[src/rtl/udc_pkg.sv]
`default_nettype none
// =============================================================================
// Package     : udc_pkg
// Description : Shared types for the parameterised up/down counter. Holds the
//               counting-mode encoding used by the counter top and its
//               next-state calculator.
// Contents    : udc_mode_e   - counting mode (up-wrap, down-wrap, bounce, hold)
//               c_udc_mode_w - bit width of the mode field
// Revision    : 1.0 - initial release
// =============================================================================
package udc_pkg;

    localparam int c_udc_mode_w = 2;

    typedef enum logic [c_udc_mode_w-1:0] {
        UDC_UP     = 2'd0,
        UDC_DOWN   = 2'd1,
        UDC_BOUNCE = 2'd2,
        UDC_HOLD   = 2'd3
    } udc_mode_e;

endpackage
`default_nettype wire

[src/rtl/udc_next_calc.sv]
`default_nettype none
// =============================================================================
// Module      : udc_next_calc
// Description : Purely combinational next-state logic for the up/down counter.
//               Given the current count, direction, enable and mode it returns
//               the next count, next direction and the terminal-count flag to
//               be registered on the coming edge.
// Ports       : data      in  WIDTH  current registered count
//               dir       in  1      current registered direction (1 = up)
//               en        in  1      count enable
//               mode      in  2      counting mode (udc_mode_e encoding)
//               next_data out WIDTH  count after this edge
//               next_dir  out 1      direction after this edge
//               next_tc   out 1      terminal-count flag after this edge
// Revision    : 1.0 - initial release
// =============================================================================
module udc_next_calc
    import udc_pkg::*;
#(
    parameter int               WIDTH   = 8,
    parameter logic [WIDTH-1:0] MIN_VAL = '0,
    parameter logic [WIDTH-1:0] MAX_VAL = '1
) (
    input  logic [WIDTH-1:0]        data,
    input  logic                    dir,
    input  logic                    en,
    input  logic [c_udc_mode_w-1:0] mode,
    output logic [WIDTH-1:0]        next_data,
    output logic                    next_dir,
    output logic                    next_tc
);

    localparam logic [WIDTH-1:0] c_one = WIDTH'(1);

    udc_mode_e        w_mode;
    logic             w_step;
    logic             w_lo_ok;
    logic             w_hi_ok;
    logic             w_in_range;
    logic [WIDTH-1:0] w_inc;
    logic [WIDTH-1:0] w_dec;

    assign w_mode     = udc_mode_e'(mode);
    assign w_step     = en && (w_mode != UDC_HOLD);
    assign w_inc      = data + c_one;
    assign w_dec      = data - c_one;
    assign w_in_range = w_lo_ok && w_hi_ok;

    // A limit sitting at the edge of the WIDTH-bit range can never be
    // exceeded, so its comparison is dropped rather than left as a
    // constant-true compare.
    if (MIN_VAL == '0) begin : g_lo_open
        assign w_lo_ok = 1'b1;
    end else begin : g_lo_chk
        assign w_lo_ok = (data >= MIN_VAL);
    end

    if (MAX_VAL == '1) begin : g_hi_open
        assign w_hi_ok = 1'b1;
    end else begin : g_hi_chk
        assign w_hi_ok = (data <= MAX_VAL);
    end

    always_comb begin
        next_data = data;
        next_dir  = dir;
        next_tc   = 1'b0;
        if (w_step) begin
            case (w_mode)
                UDC_UP: begin
                    next_dir  = 1'b1;
                    next_data = (data == MAX_VAL) ? MIN_VAL : w_inc;
                end
                UDC_DOWN: begin
                    next_dir  = 1'b0;
                    next_data = (data == MIN_VAL) ? MAX_VAL : w_dec;
                end
                UDC_BOUNCE: begin
                    // Turn around at a limit; the step after the turn
                    // already moves away from that limit.
                    if (dir) begin
                        if (data == MAX_VAL) begin
                            next_dir  = 1'b0;
                            next_data = w_dec;
                        end else begin
                            next_data = w_inc;
                        end
                    end else begin
                        if (data == MIN_VAL) begin
                            next_dir  = 1'b1;
                            next_data = w_inc;
                        end else begin
                            next_data = w_dec;
                        end
                    end
                end
                UDC_HOLD: begin
                end
            endcase

            if (!w_in_range) begin
                // Recovery from an illegal count is not a counting step,
                // so it never raises tc.
                next_data = MIN_VAL;
                next_tc   = 1'b0;
            end else begin
                // next_dir is the direction of the step just taken.
                next_tc = next_dir ? (next_data == MAX_VAL) : (next_data == MIN_VAL);
            end
        end
    end

endmodule
`default_nettype wire

[src/rtl/param_updown_counter.sv]
`default_nettype none
// =============================================================================
// Module      : param_updown_counter
// Description : Parameterised up/down counter with up-wrap, down-wrap, bounce
//               and hold modes, registered direction and a one-cycle
//               terminal-count pulse. Count limits are MIN_VAL..MAX_VAL.
// Ports       : clock    in  1      rising-edge clock
//               areset   in  1      asynchronous active-low reset
//               en       in  1      count enable
//               mode     in  2      0 up-wrap, 1 down-wrap, 2 bounce, 3 hold
//               load     in  1      synchronous load strobe   (UDC_LOAD_EN)
//               load_val in  WIDTH  value to load, clamped    (UDC_LOAD_EN)
//               data     out WIDTH  registered count
//               dir      out 1      registered direction, 1 = up
//               tc       out 1      registered terminal-count pulse
// Config      : define UDC_LOAD_EN to add the load/load_val ports and the
//               load path; without it the ports and logic are absent.
// Revision    : 1.0 - initial release
// =============================================================================
module param_updown_counter
    import udc_pkg::*;
#(
    parameter int WIDTH   = 8,
    parameter int MIN_VAL = 0,
    parameter int MAX_VAL = 2**WIDTH - 1
) (
    input  logic                    clock,
    input  logic                    areset,
    input  logic                    en,
    input  logic [c_udc_mode_w-1:0] mode,
`ifdef UDC_LOAD_EN
    input  logic                    load,
    input  logic [WIDTH-1:0]        load_val,
`endif
    output logic [WIDTH-1:0]        data,
    output logic                    dir,
    output logic                    tc
);

    if ((WIDTH < 1) || (WIDTH > 31) || (MIN_VAL < 0) || (MIN_VAL >= MAX_VAL) ||
        (longint'(MAX_VAL) > ((longint'(1) << WIDTH) - 1))) begin : g_bad_params
        $error("param_updown_counter: need MIN_VAL < MAX_VAL <= 2**WIDTH-1");
    end

    localparam logic [WIDTH-1:0] c_min_val = WIDTH'(MIN_VAL);
    localparam logic [WIDTH-1:0] c_max_val = WIDTH'(MAX_VAL);

    logic [WIDTH-1:0] r_data;
    logic             r_dir;
    logic             r_tc;

    logic [WIDTH-1:0] w_next_data;
    logic             w_next_dir;
    logic             w_next_tc;

    udc_next_calc #(
        .WIDTH   (WIDTH),
        .MIN_VAL (c_min_val),
        .MAX_VAL (c_max_val)
    ) u_next_calc (
        .data      (r_data),
        .dir       (r_dir),
        .en        (en),
        .mode      (mode),
        .next_data (w_next_data),
        .next_dir  (w_next_dir),
        .next_tc   (w_next_tc)
    );

`ifdef UDC_LOAD_EN
    logic             w_load_below;
    logic             w_load_above;
    logic [WIDTH-1:0] w_load_clamped;

    if (MIN_VAL == 0) begin : g_load_lo_open
        assign w_load_below = 1'b0;
    end else begin : g_load_lo_chk
        assign w_load_below = (load_val < c_min_val);
    end

    if (c_max_val == '1) begin : g_load_hi_open
        assign w_load_above = 1'b0;
    end else begin : g_load_hi_chk
        assign w_load_above = (load_val > c_max_val);
    end

    assign w_load_clamped = w_load_below ? c_min_val :
                            w_load_above ? c_max_val : load_val;
`endif

    always_ff @(posedge clock or negedge areset) begin
        if (!areset) begin
            r_data <= c_min_val;
            r_dir  <= 1'b1;
            r_tc   <= 1'b0;
        end else begin
`ifdef UDC_LOAD_EN
            // Load overrides en and mode and leaves the direction alone.
            if (load) begin
                r_data <= w_load_clamped;
                r_tc   <= 1'b0;
            end else begin
                r_data <= w_next_data;
                r_dir  <= w_next_dir;
                r_tc   <= w_next_tc;
            end
`else
            r_data <= w_next_data;
            r_dir  <= w_next_dir;
            r_tc   <= w_next_tc;
`endif
        end
    end

    assign data = r_data;
    assign dir  = r_dir;
    assign tc   = r_tc;

endmodule
`default_nettype wire

[config.mk]
export PLATFORM = ihp-sg13g2
export DESIGN_NAME = param_updown_counter
export DESIGN_NICKNAME = d
export VERILOG_FILES = /design/src/rtl/udc_pkg.sv /design/src/rtl/udc_next_calc.sv /design/src/rtl/param_updown_counter.sv
export SDC_FILE = /design/constraint.sdc
export NUM_CORES = 1
export LEC_CHECK = 0
export BUFFER_PORTS_ARGS = -buffer_cell sg13g2_buf_2
export CORE_AREA = 22 22 108 111
export DETAILED_ROUTE_END_ITERATION = 7
export DIE_AREA = 0 0 130 133
export PLACE_DENSITY = 0.47
export SLEW_MARGIN = 10
export SYNTH_ARGS = -nofsm -noshare
export SYNTH_HDL_FRONTEND = slang
export SYNTH_SLANG_ARGS = --single-unit
[constraint.sdc]
create_clock -name clock -period 4.59 [get_ports clock]
set_clock_uncertainty 0.15 [all_clocks]
set_input_delay 1.377 -clock clock [delete_from_list [all_inputs] [get_ports clock]]
set_output_delay 1.377 -clock clock [all_outputs]
set_load 0.03 [all_outputs]
Yosys cells after proc, flatten, opt, wreduce, memory -nomap -nowiden:

Index checks and enable logic that the tools add are counted.

* register bits after elaboration: 10
* logic and storage cells: 28
* output and inout bits: 10

* eq/ne operators: 5
* $add $sub $neg: 2
* muxes and demuxes: 14
* reductions and logical operators: 4

Operator list (number)
* 8-bit two-way mux: 6
* 8-bit one-hot mux with 3 select lines: 1
* 8-bit == test, second input constant: 2
* 8-bit logical NOT: 2
* 8-bit by 1-bit adder with 8-bit output, second input constant: 1
* 8-bit by 1-bit subtractor with 8-bit output, second input constant: 1
* 1-bit two-way mux: 6
* 1-bit one-hot mux with 3 select lines: 1
* 2-bit by 1-bit == test with 1-bit output, second input constant: 1
* 2-bit == test, second input constant: 1
* 2-bit logical NOT: 1
* 2-bit inequality test, second input constant: 1
* 1-bit logical AND: 1

Depth between registers and ports, before layout:

Gate-level depths: netlist of run 1.

* word-level depth: 8
* depth in mapped cells: 9
* mapped depth without buffers: 7

Hierarchy:

From an unflattened synthesis of run 1, not the netlist that was laid out.

* cells, all modules: 212
* area total of the unflattened synthesis: 2585.2 um^2

By module, submodules not included
* udc_next_calc: sequential area each 0.0 um^2, cells each 200, area an instance 2080.8 um^2, instances 1
* param_updown_counter: sequential area each 489.9 um^2, cells each 12, area an instance 504.4 um^2, instances 1

Worst setup path after synthesis of run 1:

Ideal clock, no wire load.

* path type: input to register
* from: input port mode[0]
* to: register r_tc (netlist: tc)
* library setup time: 0.127 ns
* path buffers: 1
* stages: 8
* arrival: 2.327 ns
* path slack: 1.986 ns
* cell sequence: buf_1 > inv_1 > nand3_1 > nor2b_1 > and4_1 > nand4_1 > or4_1 > o21ai_1

* longest elaborated chain between the ends: 6
* elaborated cells between the ends (all ways): 13

Ends and longest elaborated chain
* from (decl): line param_updown_counter.sv:30 `input logic [c_udc_mode_w-1:0] mode,`
* 2-bit == test, or another cell as far along: line udc_next_calc.sv:69 `case (w_mode)`
* 8-bit one-hot mux with 3 select lines: line udc_next_calc.sv:69
* 8-bit two-way mux: line udc_next_calc.sv:68 `if (w_step) begin`
* 8-bit == test / 8-bit logical NOT (equally long branches): line udc_next_calc.sv:108 `next_tc = next_dir ? (next_data == MAX_VAL) : (next_data == MIN_VAL);`
* 1-bit two-way mux: line udc_next_calc.sv:108
* 1-bit two-way mux (*): line udc_next_calc.sv:68
* via u_next_calc.next_tc: line udc_next_calc.sv:30 `output logic next_tc`
* to (signal assigned): line param_updown_counter.sv:110 `r_tc <= w_next_tc;`
* to (decl): line param_updown_counter.sv:50 `logic r_tc;`

Mark *: on every way through the listed nets, which the timed path passes. The rest lies on a longest branch. The select of a mux whose other input is x is not followed.
A chain may end at the register's enable or synchronous reset.

Final worst setup path of run 1:

Same ends and word-level chain as after synthesis.

==> impl_results.md, run 1 <==
- Ant. Diodes: 0
- Synth top cells by count: o21ai_1 (21), nor2_1 (18), a21oi_1 (12), nand2_1 (12)
- Hold Crit Class: reg2reg
- # DRC: 0
- Main combinational cell family by area after synthesis: simple AND/OR/NAND/NOR gates
- Antenna Violating Nets Remaining: 0
- Pwr dens: 222.6 nW/µm²
- Flop and latch count out of synthesis: 10
- Avg WL per Cell: 26.43 µm
- Synth Area per Inst: 12.08 µm²
- Crit path from: mode[0]
- Ports: 15
- Crit Path Max Fanout: 8
- Mapped Cells: 190
- Xor/xnor share of the synthesized area: 3.162%
- Worst slew pin tran: 343.6 ps
- Worst vdd ir: 1.008 mV
- GRT overflow: 0
- Vias in the first global route: 1404
- Slowest library cell on the worst path: or3_1
- Most used cell, CP: buf_1
- DP Area: 2382 µm²
- Most common cell in the netlist: o21ai_1
- Num CTS Buffers: 3
- Worst Setup Start Kind: input pin
- Via density: 6.995
- Via count: 1476
- Compound-Gate Fraction of Synth Area: 19.76%
- Setup WS pre-CTS: 1571 ps
- Status: finished, final reports clean
- NumNets Final: 218
- DRT Pass-1 Iters: 4
- Slew HR: 86.30%
- Slew Limit Fails: 0
- Latest clock arrival within the worst-skew pair: 160 ps
- PortBufs: 14
- Crit path largest cell delay: 210 ps
- Row cnt: 23
- Worst Setup Path Type: in2reg
- First-pass GRT wire length: 8.985 mm
- Filler cells: 547
- CTS tree: done
- Reg clk slew, reported paths: 40 ps
- Die Span X: 130 µm
- Tapcells: 0
- DPL Wire Length: 4.600 mm
- Mux cell area share after synthesis: 3.953%
- Hold Vio Cnt, Final: 0
- WL Metal3: 2.293 mm
- Hold Path Origin: data[3]
- Largest area contributor in the netlist: dfrbpq_1
- Root Buffer: buf_4
- Post-CTS sizing: 0
- Setup bufs post-CTS: 0
- Leakage: 314.3 nW
- Area of the core: 7470 µm²
- Initial DRC count: 116
- Cell Area, Synth: 2295 µm²
- Initial antenna violation count: 0
- Critical path, cell by cell: buf_2 -> buf_1 -> buf_1 -> inv_1 -> buf_1 -> nand4_1 -> nand2b_1 -> a221oi_1 -> or3_1 -> or4_1 -> o21ai_1
- Post-route cell area: 2426 µm²
- CP endpoint kind: register
- CP bufs+invs: 5
- Largest net degree at the start of global routing: 9
- Worst setup margin: 1710 ps
- FF-to-FF Start: data[2]
- Crit path DAT: 2770 ps
- Initial Util: 30.73%
- Synth unique cells: 32
- Die area: 17290 µm²
- Post-synth top area share: 21.35%
- Max-cap violations: 0
- Syn nets: 195
- Register area share after synthesis: 21.35%
- Setup TNS: 0 ps
- Metal2 WL: 3.131 mm
- Total Wirelength: 5.576 mm
- Hold_buf cts: 0
- Min Tclk post-route: 2880 ps
- Layout cell share with drive strength beyond 1: 9.953%
- Layout overhead on the synthesized area: 5.692%
- Worst EP required: 4480 ps
- Synth Flop Type: dfrbpq_1
- Max H-tree Level: 1
- Yosys warning count: 1
- Max-fanout violation count: 0
- Die height: 133 µm
- Top cells by area, synth: dfrbpq_1 (21%), o21ai_1 (8.3%), nor2_1 (5.7%)
- Gpl congestion: 0.4788
- Worst-case clock buffer depth: 2
- CP delay by family, top: buffers and inverters
- Fmax: 347.2 MHz
- Final number of setup-violating endpoints: 0
- Simple-Gate Fraction of Synth Area: 41.82%
- Sinks on the clock net: 10
- Gr usage total: 4.419%
- Metal4 wire length: 151 µm
- Unrepaired setup endpoints after global routing: no
- Crit share post-route: 62.75%
power breakdown:
group | switching (mW) | internal, mW
clock network | 0.0171 | 0.0239
logic | 0.195 | 0.117
registers | 0.0301 | 0.156
cells by family after synthesis:
family	count (synthesis)
AOI/OAI and AO/OA	45
DFF	10
muxes	5
and+or+nand+nor	101
xor gates and xnor gates	5
buffers and inverters	24
area by class of cell:
type                    instances  area, µm²  share of cell area (%)
flip-flops and latches         10      489.9                   20.19
repair buffers                 34      272.2                   11.22
multi-input cells             156       1577                   65.00
inverters                       8      43.55                   1.795
clock buffers                   3      43.55                   1.795
metal layers:
metal | global-route usage, % | vias up | share of wire, %
Metal2 | 12.39 | 701 | 56
Metal1 | - | 737 | -
Metal4 | 0 | 0 | 2.7
Metal3 | 6.168 | 38 | 41
Metal5 | 0 | - | 0
registers in the layout, summed over array words and instances (netlist names):
signal / count
dir: 1
tc: 1
data: 8
placed cells by master (no fill, tap or decap), types with 8 or more instances in the layout:
| cell | count |
|---|---|
| nand4_1 | 10 |
| nand2_1 | 12 |
| nor3_1 | 10 |
| inv_1 | 8 |
| buf_2 | 14 |
| buf_1 | 20 |
| nand3_1 | 10 |
| nor2b_1 | 8 |
| dfrbpq_1 | 10 |
| nor2_1 | 18 |
| a21oi_1 | 12 |
| o21ai_1 | 21 |
worst reg2reg max path, delay by kind of cell, from the launching register on:
kind                   cells  stage delay [ps]
AOI/OAI and AO/OA          3              430
buffers and inverters      2              370
DFF                        1              180
and+or+nand+nor            4              750
through the flow:
step                      instances  total power [mW]  util [%]  hold slack [ps]
final                           211            0.5401     32.48            219.7
after global routing            211            0.5797     32.48            258.6
after CTS                       211            0.5408     32.48            214.5
after detailed placement        208            0.4985     31.89            204.3
after global placement          208            0.4954     31.89            213.3
after floorplan                 190            0.4288         -            288.7
final timing paths:
check / end / cells past startpoint / slack [ps]
max: tc / 11 / 1710
min: data[3] / 2 / 220
max reg2reg: tc / 9 / 2590
min reg2reg: data[3] / 2 / 220
max in group asynchronous: data[7] / 2 / 2780
min in group asynchronous: data[1] / 1 / 1240
Note: power is estimated with default switching activity, not from simulation.
==> inputs of run 2 (changes only) <==
==> constraint.sdc (replaced) <==
create_clock -name clock -period 2.95 [get_ports clock]
set_clock_uncertainty 0.15 [all_clocks]
set_input_delay 0.885 -clock clock [delete_from_list [all_inputs] [get_ports clock]]
set_output_delay 0.885 -clock clock [all_outputs]
set_load 0.03 [all_outputs]
==> run 2 against run 1 <==
- sequential share of layout area is 0.12 points lower
- setup slack worse by 980 ps
- highest routed layer unchanged
- largest power group unchanged
- critical path depth is 1 lower
==> impl_results.md, run 2 (synthesis results as in run 1) <==
- Status: finished, final reports clean
- Switching part of the total: 44.57% (-0.34 points)
- Slowest library cell on the worst path: or4_1
- Worst-case clock buffer depth: 2 (unchanged)
- Worst slew pin tran: 261.8 ps (-81.83 ps)
- Latest clock arrival within the worst-skew pair: 170 ps (about the same)
- Post-CTS sizing: 0 (unchanged)
- CP bufs+invs: 3 (-2)
- Sequential power share: 34.6% (about the same)
- Slew HR: 89.56% (+3.3 points)
- Die area: 17290 µm² (unchanged)
- Layout cell share with drive strength beyond 1: 9.859% (-0.093 points)
- Crit path DAT: 2110 ps (-660 ps)
- Critical path, cell by cell: buf_2 -> buf_1 -> buf_1 -> nor3_1 -> o21ai_1 -> nand3_1 -> a22oi_1 -> nand3_1 -> or4_1 -> o21ai_1
- GRT overflow: 0 (unchanged)
- Reg clk slew, reported paths: 40 ps (about the same)
- CTS tree: done
- Slew Limit Fails: 0 (unchanged)
- Crit Path Max Fanout: 8 (unchanged)
- Setup bufs post-CTS: 0 (unchanged)
- Max-fanout violation count: 0 (unchanged)
- Total power: 0.8383 mW (+55%)
- DPL Wire Length: 4.348 mm (-5.5%)
- Leakage: 316.5 nW (+0.70%)
- Initial Util: 30.73% (unchanged)
- NumNets Final: 220 (+0.92%)
- WHS: 219.4 ps (-0.2990 ps)
- Worst R2R Setup Slack: 1100 ps (-1490 ps)
- Switching power of the nets: 0.3737 mW (+54%)
- Hold Path Sink: data[3]
- Biggest register: data
- Comb pwr share: 57.7% (-0.2 points)
- R2R depth: 8 (-1)
- Fmax: 449.8 MHz
- Hold_buf cts: 0 (unchanged)
- Vias in the first global route: 1428 (+1.7%)
- Worst Setup Path Type: in2reg
- Layout overhead on the synthesized area: 6.324%
- Crit share post-route: 75.37%
- Pwr dens: 343.5 nW/µm² (+54%)
- Max-cap violations: 0 (unchanged)
- Min Tclk post-route: 2223 ps
- FF-to-FF Start: data[1]
- Setup TNS: 0 ps (unchanged)
- Root Buffer: buf_4
- Clk pwr share: 7.8% (about the same)
- Ports: 15 (unchanged)
- DRT Pass-1 Iters: 4 (unchanged)
- Die Span X: 130 µm (unchanged)
- CP endpoint kind: register
- Die height: 133 µm (unchanged)
- Worst EP required: 2840 ps (-1640 ps)
- Hold Vio Cnt, Final: 0 (unchanged)
- Min-Delay Path Depth: 2 (unchanged)
- Via count: 1461 (-1.0%)
- Initial DRC count: 93 (-20%)
- Most frequent cells in the layout: buf_1 (22), o21ai_1 (21), nor2_1 (18)
- # DRC: 0 (unchanged)
- Max H-tree Level: 1 (unchanged)
- Cell internal pwr: 0.4643 mW (+56%)
- Total Wirelength: 5.371 mm (-3.7%)
- Sinks on the clock net: 10 (unchanged)
- Initial antenna violation count: 0 (unchanged)
- Row cnt: 23 (unchanged)
- Ant. Diodes: 0 (unchanged)
- Commonest non-fill, non-tap cell in the layout: buf_1
- DP Area: 2397 µm² (+0.61%)
- Gpl congestion: 0.4803 (+0.31%)
- Final number of setup-violating endpoints: 0 (unchanged)
- Crit path from: mode[1]
- Tapcells: 0 (unchanged)
- First-pass GRT wire length: 8.712 mm (-3.0%)
- Via density: 6.859 (-1.9%)
- Num CTS Buffers: 3 (unchanged)
- Largest register FFs: 8 (unchanged)
- Hold Crit Class: reg2reg
- Largest net degree at the start of global routing: 9 (unchanged)
- Crit path largest cell delay: 210 ps (about the same)
- Antenna Violating Nets Remaining: 0 (unchanged)
- Worst Setup Start Kind: input pin
- Worst vdd ir: 3.088 mV (+210%)
- Hold Path Origin: data[3]
- Area of the core: 7470 µm² (unchanged)
- Cell depth of the worst setup path: 10 (-1)
- Post-route cell area: 2440 µm² (+0.60%)
- Unrepaired setup endpoints after global routing: no
- PortBufs: 14 (unchanged)
- Gr usage total: 4.198% (-0.22 points)
- Avg WL per Cell: 25.22 µm (-4.6%)
- Worst R2R End: tc
- CP delay by family, top: simple AND/OR/NAND/NOR gates
[run 2: cell types whose count changed in the layout (fill, tap and decap cells not counted), sizes merged]
cell	change
buf	+2
[run 2: stage by stage]
step	setup WS (ps)	instances	util, %
after floorplan	837.8	190	-
after global placement	547.8	210	32.09
after detailed placement	576.5	210	32.09
after CTS	745.6	213	32.67
after global routing	586.0	213	32.67
final	726.7	213	32.67
[run 2: power by group through the flow]
stage | sequential [mW] | clock [mW] | combinational [mW]
floorplan | 0.314 | 0 | 0.353
global placement | 0.291 | 0 | 0.484
detailed placement | 0.292 | 0 | 0.480
CTS | 0.290 | 0.0656 | 0.482
global route | 0.295 | 0.0699 | 0.532
finish | 0.290 | 0.0650 | 0.483
[run 2: worst min-delay path, stage by stage (launching register included)]
cell	delay, ps
dfrbpq_1	230
nor2_1	80
a21oi_1	30
[run 2: how the worst max path moves through the flow]
stage,to,slack [ps]
after floorplan,tc,840
after global placement,tc,550
after detailed placement,tc,580
after CTS,tc,750
after global routing,tc,590
final,tc,730
[run 2: area by class of cell]
cell class              count  area, µm²
clock buffers               3      43.55
fillers                   530       5030
inverters                   8      43.55
multi-input cells         156       1577
flip-flops and latches     10      489.9
repair buffers             36      286.7
[run 2: per-layer routing]
metal	track usage [%]	wire length [µm]	part of all wire, %
Metal2	11.43	2847	53
Metal3	6.008	2327	43
Metal4	0.1371	196	3.6
Metal5	0	0	0
==> inputs of run 3 (changes only) <==
--- a/config.mk
+++ b/config.mk
@@ -5,11 +5,12 @@
 export SDC_FILE = /design/constraint.sdc
 export NUM_CORES = 1
 export LEC_CHECK = 0
+export ABC_AREA = 1
 export BUFFER_PORTS_ARGS = -buffer_cell sg13g2_buf_2
-export CORE_AREA = 22 22 108 111
+export CORE_AREA = 22 22 102 105
 export DETAILED_ROUTE_END_ITERATION = 7
-export DIE_AREA = 0 0 130 133
-export PLACE_DENSITY = 0.47
+export DIE_AREA = 0 0 124 127
+export PLACE_DENSITY = 0.49
 export SLEW_MARGIN = 10
 export SYNTH_ARGS = -nofsm -noshare
 export SYNTH_HDL_FRONTEND = slang
==> constraint.sdc (replaced) <==
create_clock -name clock -period 2 [get_ports clock]
set_clock_uncertainty 0.15 [all_clocks]
set_input_delay 0.6 -clock clock [delete_from_list [all_inputs] [get_ports clock]]
set_output_delay 0.6 -clock clock [all_outputs]
set_load 0.03 [all_outputs]
==> run 3 against run 2 <==
- routed wire length down 25%
- sequential share of layout area up 2.5 points
- power up 37%
- die area down 8.9%
- sequential power up 44%
- core utilization up 1.6 points
- worst hold slack worse by 19 ps
- flip-flop and latch count unchanged
- clock-buffer cell count unchanged
- largest cell class unchanged
==> impl_results.md, run 3 <==
- Num CTS Buffers: 3 (unchanged)
- Crit path DAT: 1600 ps (-510 ps)
- Worst setup margin: 299.6 ps (-427.2 ps)
- Worst Setup Path Type: reg2reg
- Crit path from: data[0]
- Hold Vio Cnt, Final: 0 (unchanged)
- Post-synth top area share: 25.14% (+3.8 points)
- Leakage: 265.0 nW (-16%)
- Largest register FFs: 8 (unchanged)
- Tapcells: 0 (unchanged)
- Gr usage total: 3.745% (-0.45 points)
- Status: finished, final reports clean
- Worst EP required: 1890 ps (-950 ps)
- Crit share post-route: 85.02%
- Via density: 5.844 (-15%)
- Synth unique cells: 23 (-28%)
- Crit Path Max Fanout: 6 (-2)
- Min Tclk post-route: 1700 ps
- Metal2 WL: 2.164 mm (-24%)
- PortBufs: 14 (unchanged)
- Die Span X: 124 µm (-4.6%)
- Max H-tree Level: 1 (unchanged)
- Placed cell count: 189 (-10%)
- Vias in the first global route: 1112 (-22%)
- Antenna Violating Nets Remaining: 0 (unchanged)
- Area of the core: 6325 µm² (-15%)
- Worst vdd ir: 11.55 mV (+270%)
- Max-fanout violation count: 0 (unchanged)
- Worst R2R Setup Slack: 300 ps (-800 ps)
- Total power: 1.147 mW (+37%)
- Die height: 127 µm (-4.5%)
- Setup bufs post-CTS: 0 (unchanged)
- Slew Limit Fails: 0 (unchanged)
- First-pass GRT wire length: 6.796 mm (-22%)
- NumNets Final: 199 (-9.5%)
- Mapped Cells: 168 (-12%)
- Synth top cells by count: nand2_1 (38), nand2_2 (17), nand3_1 (17)
- Biggest register: data
- Setup WS pre-CTS: 201.5 ps (-375.0 ps)
- Die area: 15750 µm² (-8.9%)
- Max-cap violations: 0 (unchanged)
- Register area share after synthesis: 25.14% (+3.8 points)
- # DRC: 0 (unchanged)
- Latest clock arrival within the worst-skew pair: 170 ps (about the same)
- Top cells by area, synth: dfrbpq_1 (25%), nand2_1 (14%), nand2_2 (9.5%)
- Avg WL per Cell: 21.03 µm (-17%)
- WHS: 200.5 ps (-18.94 ps)
- Worst slew pin tran: 260.1 ps (-1.653 ps)
- Fmax: 588.1 MHz
- Initial antenna violation count: 0 (unchanged)
- Via count: 1122 (-23%)
- Reg clk slew, reported paths: 40 ps (about the same)
- Layout overhead on the synthesized area: 11.36%
- Root Buffer: buf_4
- Flop and latch count out of synthesis: 10 (unchanged)
- Hold Path Origin: data[7]
- Synth Flop Type: dfrbpq_1
- Unrepaired setup endpoints after global routing: no
- Gpl congestion: 0.4831 (+0.58%)
- Row cnt: 21 (-8.7%)
- Layout cell share with drive strength beyond 1: 29.17% (+19 points)
- Worst-case clock buffer depth: 2 (unchanged)
- Metal4 wire length: 202 µm (+3.1%)
- Most frequent cells in the layout: nand2_1 (38), nand3_1 (17), nand2_2 (17)
- Highest routed layer: Metal4
- Final cell count without fillers: 192 (-9.9%)
- DRT Pass-1 Iters: 4 (unchanged)
- Largest net degree at the start of global routing: 9 (unchanged)
- Initial Util: 30.81% (+0.083 points)
- DPL Wire Length: 3.474 mm (-20%)
- Commonest non-fill, non-tap cell in the layout: nand2_1
- Setup TNS: 0 ps (unchanged)
- Syn nets: 173 (-11%)
- Hold Crit Class: reg2reg
- WL Metal3: 1.670 mm (-28%)
- Final number of setup-violating endpoints: 0 (unchanged)
- Filler cells: 449 (-15%)
- Ant. Diodes: 0 (unchanged)
- Worst Setup Start Kind: register
- Largest area contributor in the netlist: dfrbpq_1
- Ports: 15 (unchanged)
- Hold_buf cts: 0 (unchanged)
- GRT overflow: 0 (unchanged)
- CP endpoint kind: register
- Initial DRC count: 88 (-5.4%)
- Pwr dens: 528.4 nW/µm² (+54%)
- Post-CTS sizing: 0 (unchanged)
- Cell Area, Synth: 1949 µm² (-15%)
- Synth Area per Inst: 11.60 µm² (-4.0%)
- CTS tree: done
- Slew HR: 89.63% (about the same)
- Total Wirelength: 4.037 mm (-25%)
- Most common cell in the netlist: nand2_1
- FF-to-FF Start: data[0]
- Yosys warning count: 1 (unchanged)
- Sinks on the clock net: 10 (unchanged)
==> run 3: final cells by class <==
class | count | area (µm²) | area share (%)
flip-flops and latches | 10 | 489.9 | 22.58
clock buffers | 3 | 43.55 | 2.007
multi-input cells | 140 | 1354 | 62.37
inverters | 17 | 97.98 | 4.515
repair buffers | 22 | 185.1 | 8.528
==> run 3: routing by layer <==
layer   vias up  GRT usage, %
Metal2      489         10.20
Metal3       33         5.449
Metal1      600             -
Metal4        0             0
Metal5        -             0
==> run 3: logic make-up after synthesis <==
logic type / share of synthesized area [%]
AO/OA/AOI/OAI: 10.61
XOR/XNOR: 4.469
buffers and inverters: 5.401
flip-flops: 25.14
multiplexers: 0.9311
AND/OR/NAND/NOR: 53.45
==> run 3: power by group <==
part,total (mW),switching (mW),internal (mW)
sequential,0.419,0.0647,0.354
combinational,0.631,0.374,0.257
clock,0.0967,0.0415,0.0550
==> run 3: final timing paths <==
kind | endpoint | depth (start not counted)
max | tc | 9
min | data[7] | 2
max reg2reg | tc | 9
min reg2reg | data[7] | 2
max in group asynchronous | data[1] | 2
min in group asynchronous | data[2] | 1
==> run 3: critical path, cell delays in order, from the launching register on <==
cell      delay [ps]
dfrbpq_1         260
nand3_1          200
nor3_2           170
nand4_1          220
nand2_2          110
nand3_1          100
nand3_1          110
nor2b_2          140
nand2_2           60
a21oi_2           60
==> run 3: per-stage QoR <==
step	util, %	cell area [µm²]
detailed placement	33.62	2126
global placement	33.62	2126
CTS	34.31	2170
floorplan	-	1949
global route	34.31	2170
finish	34.31	2170
